**config.mk**
```make
export PLATFORM = ihp-sg13g2
export DESIGN_NAME = rs_issue_sched
export DESIGN_NICKNAME = d
export VERILOG_FILES = /design/src/rtl/common_pkg.sv /design/src/rtl/rob_defs_pkg.sv /design/src/rtl/rs_age_matrix.sv /design/src/rtl/rs_issue_sched.sv
export SDC_FILE = /design/constraint.sdc
export NUM_CORES = 1
export LEC_CHECK = 0
export BUFFER_PORTS_ARGS = -buffer_cell sg13g2_buf_4
export CORE_AREA = 22 22 85 88
export DETAILED_ROUTE_END_ITERATION = 12
export DIE_AREA = 0 0 107 110
export GPL_ROUTABILITY_DRIVEN = 0
export PLACE_DENSITY_LB_ADDON = 0.15
export SETUP_SLACK_MARGIN = 0.2
export SLEW_MARGIN = 10
export SYNTH_ARGS = -nofsm -noshare
export SYNTH_HDL_FRONTEND = slang
export SYNTH_SLANG_ARGS = --single-unit
export TNS_END_PERCENT = 5
```
**constraint.sdc**
```tcl
create_clock -name clk -period 1.5 [get_ports clk]
set_input_delay 0.45 -clock clk [delete_from_list [all_inputs] [get_ports clk]]
set_output_delay 0.45 -clock clk [all_outputs]
set_load 0.01 [all_outputs]
```
**src/rtl/common_pkg.sv**
```systemverilog
// rtl/common_pkg.sv - shared reservation-station sizing and age-row types
package common_pkg;

  localparam int RS_NUM_ENTRIES = 8;
  localparam int RS_IDX_W       = $clog2(RS_NUM_ENTRIES);

  typedef logic [RS_NUM_ENTRIES-1:0] t_rs_age_row;

endpackage

```
**src/rtl/rob_defs_pkg.sv**
```systemverilog
// rtl/rob_defs_pkg.sv - reorder-buffer side types seen by the RS
package rob_defs_pkg;

  typedef struct packed {
    logic       valid;
    logic [5:0] rob_id;
  } t_nuke_pkt;

endpackage

```
**src/rtl/rs_age_matrix.sv**
```systemverilog
// rtl/rs_age_matrix.sv - age matrix and oldest-requester pick, used only with RS_AGE_PICK_EN
module rs_age_matrix #(
  parameter int N = 8
) (
  input  logic         clk,
  input  logic         reset,
  input  logic         flush,
  input  logic [N-1:0] alloc,
  input  logic [N-1:0] valid,
  input  logic [N-1:0] req,
  output logic [N-1:0] pick
);

  // age[i][j] = 1 means entry i was allocated before entry j
  logic [N-1:0] age [N];
  logic         found;
  logic         older;

  always_ff @(posedge clk) begin
    if (reset || flush) begin
      for (int i = 0; i < N; i++) age[i] <= '0;
    end else begin
      for (int i = 0; i < N; i++) begin
        for (int j = 0; j < N; j++) begin
          if (alloc[i])
            age[i][j] <= 1'b0;
          else if (alloc[j] && valid[i])
            age[i][j] <= 1'b1;
        end
      end
    end
  end

  always_comb begin
    pick  = '0;
    found = 1'b0;
    older = 1'b0;
    for (int i = 0; i < N; i++) begin
      older = 1'b0;
      for (int j = 0; j < N; j++) begin
        if (j != i && req[j] && age[j][i]) older = 1'b1;
      end
      if (req[i] && !older && !found) begin
        pick[i] = 1'b1;
        found   = 1'b1;
      end
    end
  end

endmodule

```
**src/rtl/rs_issue_sched.sv**
```systemverilog
// rtl/rs_issue_sched.sv - RS allocate/issue scheduler; RS_AGE_PICK_EN selects oldest-first issue
module rs_issue_sched
  import common_pkg::*, rob_defs_pkg::*;
#(
  parameter int NUM_RS_ENTRIES = RS_NUM_ENTRIES
) (
  input  logic                              clk,
  input  logic                              reset,
  input  t_nuke_pkt                         nuke_rb1,
  input  logic                              disp_valid_rs0,
  output logic                              rs_full_rs0,
  output logic [NUM_RS_ENTRIES-1:0]         e_alloc_rs0,
  input  logic [NUM_RS_ENTRIES-1:0]         e_valid,
  input  logic [NUM_RS_ENTRIES-1:0]         e_req_issue_rs1,
  output logic [NUM_RS_ENTRIES-1:0]         e_gnt_issue_rs1,
  input  logic                              ex_stall_rs1,
  output logic                              iss_valid_rs1,
  output logic [$clog2(NUM_RS_ENTRIES)-1:0] iss_idx_rs1
);

  localparam int IDX_W = (NUM_RS_ENTRIES == RS_NUM_ENTRIES) ? RS_IDX_W : $clog2(NUM_RS_ENTRIES);
  localparam int OCC_W = IDX_W + 1;

  logic [OCC_W-1:0]          occ;
  logic                      nuke;
  logic                      full_q;
  logic [NUM_RS_ENTRIES-1:0] free_vec;
  logic [NUM_RS_ENTRIES-1:0] alloc_pick;
  logic [NUM_RS_ENTRIES-1:0] gnt_pick;
  logic                      unused_nuke;

  assign nuke        = nuke_rb1.valid;
  assign unused_nuke = ^nuke_rb1.rob_id;
  assign full_q      = (occ == OCC_W'(NUM_RS_ENTRIES));
  assign rs_full_rs0 = ~reset & full_q;

  // An entry granted this cycle still shows e_valid, so it cannot be reused until next cycle
  assign free_vec   = ~e_valid;
  assign alloc_pick = free_vec & (~free_vec + (NUM_RS_ENTRIES)'(1));
  assign e_alloc_rs0 = (~reset & disp_valid_rs0 & ~full_q & ~nuke) ? alloc_pick : '0;

`ifdef RS_AGE_PICK_EN
  rs_age_matrix #(
    .N(NUM_RS_ENTRIES)
  ) u_age (
    .clk   (clk),
    .reset (reset),
    .flush (nuke),
    .alloc (e_alloc_rs0),
    .valid (e_valid),
    .req   (e_req_issue_rs1),
    .pick  (gnt_pick)
  );
`else
  assign gnt_pick = e_req_issue_rs1 & (~e_req_issue_rs1 + (NUM_RS_ENTRIES)'(1));
`endif

  assign e_gnt_issue_rs1 = (~reset & ~ex_stall_rs1 & ~nuke & (|e_req_issue_rs1)) ? gnt_pick : '0;
  assign iss_valid_rs1   = |e_gnt_issue_rs1;

  always_comb begin
    iss_idx_rs1 = '0;
    for (int i = 0; i < NUM_RS_ENTRIES; i++) begin
      if (e_gnt_issue_rs1[i]) iss_idx_rs1 = IDX_W'(i);
    end
  end

  always_ff @(posedge clk) begin
    if (reset || nuke)
      occ <= '0;
    else if ((|e_alloc_rs0) && !iss_valid_rs1)
      occ <= occ + OCC_W'(1);
    else if (!(|e_alloc_rs0) && iss_valid_rs1)
      occ <= occ - OCC_W'(1);
  end

`ifdef ASSERT
  always_ff @(posedge clk) begin
    if (!reset) begin
      assert (occ == OCC_W'($countones(e_valid)))
        else $error("rs_issue_sched: occupancy disagrees with e_valid");
      assert ($onehot0(e_gnt_issue_rs1))
        else $error("rs_issue_sched: multiple grants");
      assert ((e_gnt_issue_rs1 & ~e_req_issue_rs1) == '0)
        else $error("rs_issue_sched: grant without request");
    end
  end
`endif

endmodule

```
==> results of run 1 <==
final cells by class:
| cell class | count | area (sq um) |
|---|---|---|
| fill | 265 | 2140 |
| timing repair buffer | 64 | 826 |
| multi-input combinational | 69 | 784 |
| sequential | 4 | 196 |
| inverter | 8 | 43.5 |
| tie | 4 | 29.0 |
| clock buffer | 3 | 27.2 |
worst paths after layout:
check,slack (ns),to,startpoint
setup reg to reg,0.43,occ[3],occ[0]
hold reg to reg,0.32,occ[3],occ[3]
hold / removal,0.32,occ[3],occ[3]
setup / recovery,-0.14,e_gnt_issue_rs1[7],ex_stall_rs1
layer usage:
| layer | part of all wire | track usage | wire length, um |
|---|---|---|---|
| Metal3 | 0.42 | 0.0634 | 1410 |
| Metal5 | 0 | 0 | 0 |
| Metal2 | 0.58 | 0.102 | 1960 |
| Metal4 | 0.0056 | 0 | 19 |
cell usage after synthesis:
cell and count:
sg13g2_nor2_1 12, sg13g2_nor3_1 9, sg13g2_inv_1 8, sg13g2_nand2_1 7, sg13g2_and2_1 6, sg13g2_a21oi_1 4
sg13g2_dfrbpq_1 4, sg13g2_nand2b_1 4, sg13g2_nand4_1 4, sg13g2_nor4_2 3, sg13g2_and3_1 2, sg13g2_nand3_1 2
sg13g2_nor4_1 2, sg13g2_o21ai_1 2, sg13g2_or2_1 2, sg13g2_or3_1 2, sg13g2_xnor2_1 2, sg13g2_a21oi_2 1
sg13g2_a22oi_1 1, sg13g2_mux2_1 1, sg13g2_nand3b_1 1, sg13g2_nor2_2 1, sg13g2_nor3_2 1, sg13g2_tiehi 1
timing repair:
action,CTS,global route
gates resized for setup,12,3
setup endpoints to repair,24,24
setup buffers,1,0
hold buffers,0,0
pin swaps,3,4
cell families after synthesis:
logic type / Yosys count
simple gates: 58
buf+inv: 8
flops: 4
compound gates: 8
xor+xnor: 2
mux: 1
other cells: 1
power groups by stage:
| stage | combinational (mW) | clock [mW] | sequential (mW) |
|---|---|---|---|
| after global placement | 0.0952 | 0 | 0.156 |
| final | 0.108 | 0.0646 | 0.155 |
| after global routing | 0.117 | 0.0709 | 0.156 |
| after floorplan | 0.0323 | 0 | 0.157 |
| after CTS | 0.104 | 0.0654 | 0.155 |
| after detailed placement | 0.0966 | 0 | 0.156 |
worst max-delay path, cell delays in order:
cell and delay [ns]:
sg13g2_buf_8 0.06, sg13g2_or3_1 0.18, sg13g2_nor3_2 0.12, sg13g2_nand2_2 0.12, sg13g2_nor4_2 0.14, sg13g2_buf_4 0.13
per-stage QoR:
stage	hold WS, ns	area, sq um	util	TNS, ns
2_1_floorplan	0.296	1000	-	-0.0495
3_3_place_gp	0.314	1760	0.436	-1.57
3_5_place_dp	0.319	1760	0.436	-1.61
4_1_cts	0.327	1870	0.463	-1.08
5_1_grt	0.361	1910	0.471	-2.46
6_report	0.324	1910	0.471	-1.44
==> impl_metrics.csv, run 1 <==
group,metric,value,unit
status,status,"finished with violations",
status,failed_checks,"negative setup slack",
routing,finalWirelength,3.38,mm
logic_synthesis,netlist_area,942,sq um
floorplan,floorplan.io_pins,48,
power_and_ir_drop,internal_power,252,uW
setup_path,cp.arrival,1.19,ns
global_routing,pin_count_of_the_biggest_net_entering_global_routing,7,
setup_path,critical_path_required,1.05,ns
logic_synthesis,netlist.area_leader.share,0.208,
placement,pre_cts_ws,-0.156,ns
hold_path,worst_hold_path_depth,2,
global_routing,grt_remaining_overflow,0,
power_and_ir_drop,power.total,328,uW
clocking,clock_tree.root_cell,"sg13g2_buf_2",
logic_synthesis,syn_area_per_cell,11.5,sq um
routing,detail_route.wl_per_cell,22.2,um
routing,drc_errors,0,
setup_path,worst_setup_path_end_kind,"output pin",
logic_synthesis,yosysSeqAreaShare,0.208,
sta,finalHoldViolations,0,
global_routing,antenna_found_initial,0,
routing,vias,773,
hold_path,holdCritPathClass,"flop to flop",
clocking,tritoncts,"done",
floorplan,die_h,110,um
routing,first_pass_iters,4,
logic_synthesis,synthMuxAreaShare,0.0193,
power_and_ir_drop,sw_frac_of_total,0.232,
power_and_ir_drop,p_per_area,172,nW/um^2
logic_synthesis,netlist_top_cells_area,"sg13g2_dfrbpq_1 21%, sg13g2_nor2_1 9.2%, sg13g2_nor3_1 8.7%",
power_and_ir_drop,vdd.ir_drop.worst,0.479,mV
final_layout,antenna_diode_count,0,
routing,vias_per_cell,5.09,
setup_path,reg2regPathDepth,7,
sta,maxSlewViolCount,0,
global_routing,gr-usage-all-layers,0.0403,
floorplan,coreArea,4040,sq um
power_and_ir_drop,leakagePower,146,nW
floorplan,placement_rows,17,
placement,post-place-cells,148,
power_and_ir_drop,power.sequential.fraction,0.473,
power_and_ir_drop,clock_power_share,0.197,
final_layout,finalNetCount,181,
sta,fin_crit_sh,1.09,
sta,slew-limit-headroom,0.904,
setup_path,critical_path_fanout_max,4,
placement,io_buffer_count,41,
clocking,latest_clock_arrival_within_the_worst_skew_pair,0.13,ns
final_layout,biggestRegsByFlops,"occ: 4 flops",
logic_synthesis,synth-seq-cells,4,
sta,setup_repair_after_global_routing_missed_its_margin,"yes",
clocking,clk_pin_slew,0.03,ns
clocking,cts_made_buffers,3,
power_and_ir_drop,power.net_switching,76.1,uW
final_layout,most-common-layout-cells,"37 x sg13g2_buf_4, 20 x sg13g2_buf_1, 8 x sg13g2_inv_1, 8 x sg13g2_nor2_1, 7 x sg13g2_nor3_2",
floorplan,initial_utilization,0.233,
placement,place.detailed.hpwl,2.89,mm
logic_synthesis,synth-warning-count,1,
logic_synthesis,main_combinational_cell_family_by_area_after_synthesis,"simple AND/OR/NAND/NOR gates",
global_routing,vias_in_the_first_global_route,817,
logic_synthesis,synth-simple-area-share,0.603,
sta,finalWorstPathRequiredPeriod,1.64,ns
clocking,clock_tree.htree_level_count,1,
clocking,tritoncts_num_sinks,4,
power_and_ir_drop,power.combinational.fraction,0.330,
floorplan,die-area,11800,sq um
sta,timing.final.setup_violations,16,
sta,fin_skew,0.000694,ns
clocking,ctsLongestPathBuffers,2,
floorplan,die_w,107,um
logic_synthesis,synth_compound_area_frac,0.0847,
setup_path,critical_path_class,"primary input to output pin",
setup_path,worstSetupStartpointType,"primary input",
logic_synthesis,count_of_unique_library_cells_instantiated_by_yosys,24,
floorplan,tapCellCount,0,
logic_synthesis,synthesis.instances,82,
final_layout,layoutNonFillerInstCount,152,
routing,drt-initial-drc-count,26,
sta,number_of_max_fanout_violations_in_the_final_report,0,
sta,post_route_worst_setup_slack,-0.142,ns
final_layout,layout.cells.most_common,"sg13g2_buf_4",
final_layout,largest_reg_flops,4,
sta,max_freq,0.609,GHz
flow_run,max-cap-violations,0,
routing,drtAntennaViolNets,0,
final_layout,registers.top_by_ff_count,"occ",
logic_synthesis,synth-xor-area-share,0.0308,
logic_synthesis,synth_largest_area_cell,"sg13g2_dfrbpq_1",
global_routing,grt_pass1_wl,5.03,mm
sta,worstMarginPinSlew,0.240,ns
final_layout,area_growth,102,%
final_layout,post_route_cells_drive_above_1_share,0.441,
(Power assumes the default switching activity.)
==> run 2, diff against run 1 <==
ABC_AREA = 1   (was not set)
SKIP_LAST_GASP = 1   (was not set)
==> run 2 against run 1 <==
Net effect: the run still ends with negative setup slack unresolved; routed wire length is 8.4% lower; via count is 4.8% lower; setup slack worse by 0.11 ns; hold slack better by 0.021 ns; register-to-register slack worse by 0.19 ns; synthesized area stayed put; count of clock-buffer cells in the layout stayed put; synthesized cell count is 13% higher; critical path depth is 5 higher; critical endpoint is now iss_idx_rs1[0]; largest cell class unchanged.
==> impl_metrics.csv, run 2 <==
group,metric,value,unit
logic_synthesis,netlist.area_leader.share,0.208,
sta,finalHoldViolations,0,
flow_run,max-cap-violations,0,
power_and_ir_drop,vdd.ir_drop.worst,2.44,mV
floorplan,die-area,11800,sq um
clocking,tritoncts,"done",
final_layout,registers.top_by_ff_count,"occ",
sta,setup_repair_after_global_routing_missed_its_margin,"yes",
setup_path,critical_path_required,1.05,ns
clocking,tritoncts_num_sinks,4,
floorplan,placement_rows,17,
routing,drt-initial-drc-count,21,
setup_path,cp.arrival,1.31,ns
setup_path,critical_path_fanout_max,3,
final_layout,post_route_cells_drive_above_1_share,0.357,
final_layout,antenna_diode_count,0,
hold_path,holdCritPathClass,"flop to flop",
sta,number_of_max_fanout_violations_in_the_final_report,0,
final_layout,combined_area_of_the_multi_input_logic_cells,668,sq um
placement,io_buffer_count,41,
hold_path,worst_hold_path_depth,2,
sta,max_freq,0.569,GHz
sta,fin_crit_sh,1.17,
setup_path,worst_setup_path_end_kind,"output pin",
logic_synthesis,synth-warning-count,1,
global_routing,antenna_found_initial,0,
placement,place.detailed.hpwl,2.77,mm
global_routing,grt_pass1_wl,4.74,mm
logic_synthesis,postSynth.topFlopCell,"sg13g2_dfrbpq_1",
logic_synthesis,netlist_area,942,sq um
logic_synthesis,synthesis.instances,93,
final_layout,area_growth,98.1,%
placement,post-place-cells,161,
routing,detail_route.wl_per_cell,18.4,um
clocking,latest_clock_arrival_within_the_worst_skew_pair,0.14,ns
floorplan,tapCellCount,0,
floorplan,die_h,110,um
status,status,"finished with violations",
final_layout,biggestRegsByFlops,"occ: 4 flops",
floorplan,coreArea,4040,sq um
sta,maxSlewViolCount,0,
global_routing,gr-usage-all-layers,0.0376,
global_routing,grt_remaining_overflow,0,
clocking,clk_pin_slew,0.03,ns
sta,post_route_worst_setup_slack,-0.257,ns
logic_synthesis,count_of_unique_library_cells_instantiated_by_yosys,19,
setup_path,critical_path_class,"primary input to output pin",
sta,hold_ws,0.346,ns
floorplan,initial_utilization,0.233,
routing,drc_errors,0,
final_layout,regArea,196,sq um
logic_synthesis,syn_area_per_cell,10.1,sq um
final_layout,n_fill_cell,286,
sta,fin_skew,0.00178,ns
clocking,ctsLongestPathBuffers,2,
final_layout,layoutNonFillerInstCount,168,
final_layout,largest_reg_flops,4,
logic_synthesis,synth_common_cells,"19 x sg13g2_inv_1, 10 x sg13g2_nor2_1, 10 x sg13g2_nor3_1",
routing,first_pass_iters,4,
power_and_ir_drop,p_per_area,167,nW/um^2
routing,finalWirelength,3.10,mm
logic_synthesis,yosysSeqAreaShare,0.208,
logic_synthesis,synth-seq-cells,4,
sta,slew-limit-headroom,0.912,
status,failed_checks,"negative setup slack",
sta,worstMarginPinSlew,0.220,ns
logic_synthesis,netlist_top_cells_area,"sg13g2_dfrbpq_1 21%, sg13g2_inv_1 11%, sg13g2_nor3_1 9.6%",
sta,timing.final.setup_violations,23,
sta,finalWorstPathRequiredPeriod,1.76,ns
routing,vias,736,
final_layout,finalNetCount,197,
clocking,clock_tree.htree_level_count,1,
setup_path,reg2regPathDepth,11,
clocking,clock_tree.root_cell,"sg13g2_buf_2",
routing,drtAntennaViolNets,0,
logic_synthesis,post-synth-top-count-cell,"sg13g2_inv_1",
global_routing,vias_in_the_first_global_route,754,
floorplan,die_w,107,um
final_layout,layout.cells.most_common,"sg13g2_buf_4",
routing,vias_per_cell,4.38,
final_layout,most-common-layout-cells,"40 x sg13g2_buf_4, 28 x sg13g2_buf_1, 18 x sg13g2_inv_1, 9 x sg13g2_nand3_1",
power_and_ir_drop,leakagePower,145,nW
logic_synthesis,synth_largest_area_cell,"sg13g2_dfrbpq_1",
setup_path,worstSetupStartpointType,"primary input",
floorplan,floorplan.io_pins,48,
clocking,cts_made_buffers,3,
global_routing,pin_count_of_the_biggest_net_entering_global_routing,7,
run 2: repair_timing:
item	CTS	global route
setup buffers	3	1
resized for setup	4	2
pin swaps	4	2
hold buffers	0	0
endpoints found under the setup margin	24	24
run 2: cells by family after synthesis:
logic type             share of synthesized area
AND/OR/NAND/NOR                            0.518
buffers and inverters                      0.121
AO/OA/AOI/OAI                             0.0983
flip-flops                                 0.208
XOR/XNOR                                  0.0462
other                                    0.00771
run 2: power breakdown:
group / total [mW] / internal (mW) / switching, mW
combinational: 0.0937 / 0.0558 / 0.0378
sequential: 0.152 / 0.149 / 0.00261
clock: 0.0655 / 0.0390 / 0.0264
run 2: metal layers:
| metal | vias up | global-route usage | routed length, um |
|---|---|---|---|
| Metal5 | - | 0 | 0 |
| Metal2 | 287 | 0.107 | 1860 |
| Metal4 | 0 | 0 | 82 |
| Metal3 | 6 | 0.0494 | 1160 |
| Metal1 | 443 | - | - |
run 2: path summary, 6_finish.rpt:
check,startpoint,to,slack [ns]
worst max-delay path,e_req_issue_rs1[1],iss_idx_rs1[0],-0.26
worst min-delay path,occ[3],occ[3],0.35
worst max register to register,occ[0],occ[3],0.24
worst min register to register,occ[3],occ[3],0.35
run 2: worst max-delay path: stages:
cell	delay, ns
sg13g2_buf_16	0.06
sg13g2_nor2_2	0.06
sg13g2_nand3_1	0.09
sg13g2_nor2b_1	0.09
sg13g2_inv_1	0.07
sg13g2_nor2_2	0.06
sg13g2_nand2_2	0.08
sg13g2_nor3_2	0.14
sg13g2_nor3_2	0.05
sg13g2_nand2_1	0.05
sg13g2_buf_4	0.11
run 2: stage by stage:
step           utilization  power [mW]  setup TNS [ns]  cell area [sq um]  setup WS (ns)
6_report             0.462       0.311           -2.94               1870         -0.257
3_5_place_dp         0.435       0.242           -3.12               1760         -0.268
2_1_floorplan            -       0.187          -0.250                987        -0.0629
4_1_cts              0.452       0.310           -3.30               1830         -0.242
3_3_place_gp         0.435       0.240           -2.88               1760         -0.245
5_1_grt              0.462       0.326           -5.76               1870         -0.374
run 2: final cells by class:
cell class              count  area share
repair buffers             69       0.445
inverters                  20      0.0623
flip-flops and latches      4       0.105
tie cells                   4      0.0156
multi-input cells          68       0.358
clock buffers               3      0.0146
==> run 3, diff against run 2 <==
ABC_AREA = not set   (was 1)
==> run 3 against run 2 <==
Net effect: the run still ends with negative setup slack unresolved; register-to-register slack better by 0.18 ns; global-route usage rose by 0.19 points; combinational power increased by 5.4%; count of clock-buffer cells in the layout stayed put; non-clock buffer count decreased by 5; flip-flop and latch count is the same; hold slack lost 0.022 ns; routed wire length rose by 4.5%; largest power group unchanged.
==> impl_metrics.csv, run 3 (synthesis gave the netlist of run 1 again) <==
group,metric,value,unit
power_and_ir_drop,p_per_area,175,nW/um^2
setup_path,critical_path.top_delay_family,"simple AND/OR/NAND/NOR gates",
setup_path,critical_path_fanout_max,2,
placement,io_buffer_count,41,
setup_path,cp_num_cells,9,
global_routing,grt_use_metal2,0.0997,
clocking,clock_tree.root_cell,"sg13g2_buf_2",
global_routing,antenna_found_initial,0,
routing,detail_route.wl_per_cell,21.3,um
setup_path,crit_path_max_incr_delay,0.18,ns
setup_path,critPathBufInv,3,
global_routing,gr-usage-all-layers,0.0394,
final_layout,finalNetCount,181,
final_layout,most-common-layout-cells,"41 x sg13g2_buf_4, 21 x sg13g2_buf_1, 10 x sg13g2_nor2_1, 8 x sg13g2_inv_1",
power_and_ir_drop,vdd.ir_drop.worst,0.411,mV
power_and_ir_drop,leakagePower,150,nW
final_layout,area_growth,92.9,%
routing,metal2_length,1.85,mm
sta,finalHoldViolations,0,
sta,finalWorstPathRequiredPeriod,1.63,ns
setup_path,worstReg2RegStart,"occ[0]",
global_routing,grt_remaining_overflow,0,
power_and_ir_drop,power.total,318,uW
routing,first_pass_iters,4,
setup_path,worst_setup_path_end_kind,"output pin",
final_layout,layout.cell_area.non_filler,1820,sq um
clocking,cts_made_buffers,3,
sta,number_of_max_fanout_violations_in_the_final_report,0,
final_layout,post_route_cells_drive_above_1_share,0.401,
flow_run,max-cap-violations,0,
power_and_ir_drop,clock_power_share,0.203,
hold_path,holdCritPathClass,"flop to flop",
global_routing,grtUsagemetal4,0,
power_and_ir_drop,power.combinational.fraction,0.310,
setup_path,reg2reg_setup_slack,0.42,ns
clocking,tritoncts_num_sinks,4,
final_layout,biggestRegsByFlops,"occ: 4 flops",
routing,detailroute.wirelength.metal3,1.36,mm
clocking,ctsLongestPathBuffers,2,
sta,maxSlewViolCount,0,
global_routing,pin_count_of_the_biggest_net_entering_global_routing,7,
floorplan,floorplan.io_pins,48,
sta,setup_repair_after_global_routing_missed_its_margin,"yes",
power_and_ir_drop,sw_frac_of_total,0.231,
setup_path,timing.critical_path.cells,"buf_4, or3_1, buf_2, nor2_2, nand2b_1, nor2_2, o21ai_1, nand2b_1, buf_4",
setup_path,cp.arrival,1.18,ns
sta,max_freq,0.612,GHz
clocking,clock_tree.htree_level_count,1,
routing,drc_errors,0,
global_routing,busiest_layer,"Metal2",
floorplan,die_h,110,um
routing,drtAntennaViolNets,0,
power_and_ir_drop,power.sequential.fraction,0.487,
clocking,latest_clock_arrival_within_the_worst_skew_pair,0.13,ns
global_routing,global_route_metal3_usage,0.0621,
final_layout,layout.cells.most_common,"sg13g2_buf_4",
floorplan,die-area,11800,sq um
floorplan,coreArea,4040,sq um
floorplan,initial_utilization,0.233,
routing,drt-initial-drc-count,24,
power_and_ir_drop,power.net_switching,73.5,uW
setup_path,critPathCapture,"iss_idx_rs1[0]",
routing,finalWirelength,3.24,mm
placement,place.detailed.hpwl,2.89,mm
sta,fin_skew,0.000694,ns
sta,worstMarginPinSlew,0.241,ns
setup_path,slowest_stage,"sg13g2_or3_1",
final_layout,registers.top_by_ff_count,"occ",
sta,timing.final.setup_violations,16,
routing,vias,749,
setup_path,worstSetupStartpointType,"primary input",
global_routing,grt_pass1_wl,4.91,mm
floorplan,tapCellCount,0,
setup_path,reg2regPathDepth,7,
floorplan,placement_rows,17,
routing,vias_per_cell,4.93,
sta,post_route_worst_setup_slack,-0.133,ns
power_and_ir_drop,internal_power,245,uW
status,failed_checks,"negative setup slack",
setup_path,critPathLaunch,"nuke_rb1[6]",
setup_path,critical_path_required,1.05,ns
clocking,clk_pin_slew,0.03,ns
final_layout,largest_reg_flops,4,
global_routing,vias_in_the_first_global_route,800,
sta,slew-limit-headroom,0.904,
routing,dr_wl_metal4,21,um
setup_path,critical_path_class,"primary input to output pin",
placement,postPlaceCellArea,1760,sq um
sta,fin_crit_sh,1.09,
status,status,"finished with violations",
setup_path,worst_r2r_endpoint,"occ[3]",
final_layout,antenna_diode_count,0,
clocking,tritoncts,"done",
floorplan,die_w,107,um
[run 3: cell types whose count changed in the layout (fill, tap and decap cells not counted), moves of 3 or more]
cell / delta
sg13g2_and2_1: +6
sg13g2_buf_1: -7
sg13g2_inv_1: -10
sg13g2_nand2_2: -4
sg13g2_nand2b_1: +3
sg13g2_nand3_1: -7
sg13g2_nor2b_1: -8
sg13g2_nor4_2: +5
[run 3: per-stage QoR]
| step | TNS (ns) | setup WS (ns) | std cells | util | hold WS (ns) |
|---|---|---|---|---|---|
| after CTS | -1.24 | -0.124 | 152 | 0.448 | 0.327 |
| after global routing | -2.62 | -0.211 | 152 | 0.449 | 0.361 |
| after floorplan | -0.0495 | -0.0250 | 85 | - | 0.296 |
| after detailed placement | -1.61 | -0.156 | 148 | 0.436 | 0.319 |
| after global placement | -1.57 | -0.151 | 148 | 0.436 | 0.314 |
| final | -1.36 | -0.133 | 152 | 0.449 | 0.323 |
[run 3: final cells by class]
class                   count  area, sq um
multi-input cells          69          755
flip-flops and latches      4          196
repair buffers             64          766
fillers                   265         2220
inverters                   8         43.5
clock buffers               3         27.2
tie cells                   4         29.0
[run 3: worst min path at each step]
stage | startpoint | to | slack, ns | cells past startpoint
2_1_floorplan | occ[3] | occ[3] | 0.30 | 2
3_3_place_gp | occ[3] | occ[3] | 0.31 | 2
3_5_place_dp | occ[3] | occ[3] | 0.32 | 2
4_1_cts | occ[3] | occ[3] | 0.33 | 2
5_1_grt | occ[3] | occ[3] | 0.36 | 2
6_report | occ[3] | occ[3] | 0.32 | 2
[run 3: tightest hold or removal path: cells and delay by family (launching register included)]
family	cells	cell delay, ns
simple gates	2	0.10
flops	1	0.19
[run 3: what timing repair did]
| action | in CTS | in global routing |
|---|---|---|
| gates cloned | 0 | 0 |
| hold buffers | 0 | 0 |
| setup buffers | 1 | 0 |
| resized for setup | 3 | 1 |
| pin swaps | 0 | 1 |
| endpoints found under the setup margin | 24 | 24 |
[run 3: metal layers]
metal / part of all wire / vias to the layer above
Metal4: 0.0065 / 0
Metal2: 0.57 / 316
Metal5: 0 / -
Metal1: - / 425
Metal3: 0.42 / 8
[run 3: power groups by stage]
stage | registers, mW | clock network, mW | logic, mW
floorplan | 0.157 | 0 | 0.0323
global placement | 0.156 | 0 | 0.0952
detailed placement | 0.156 | 0 | 0.0966
CTS | 0.155 | 0.0654 | 0.0984
global route | 0.156 | 0.0709 | 0.108
finish | 0.155 | 0.0646 | 0.0988
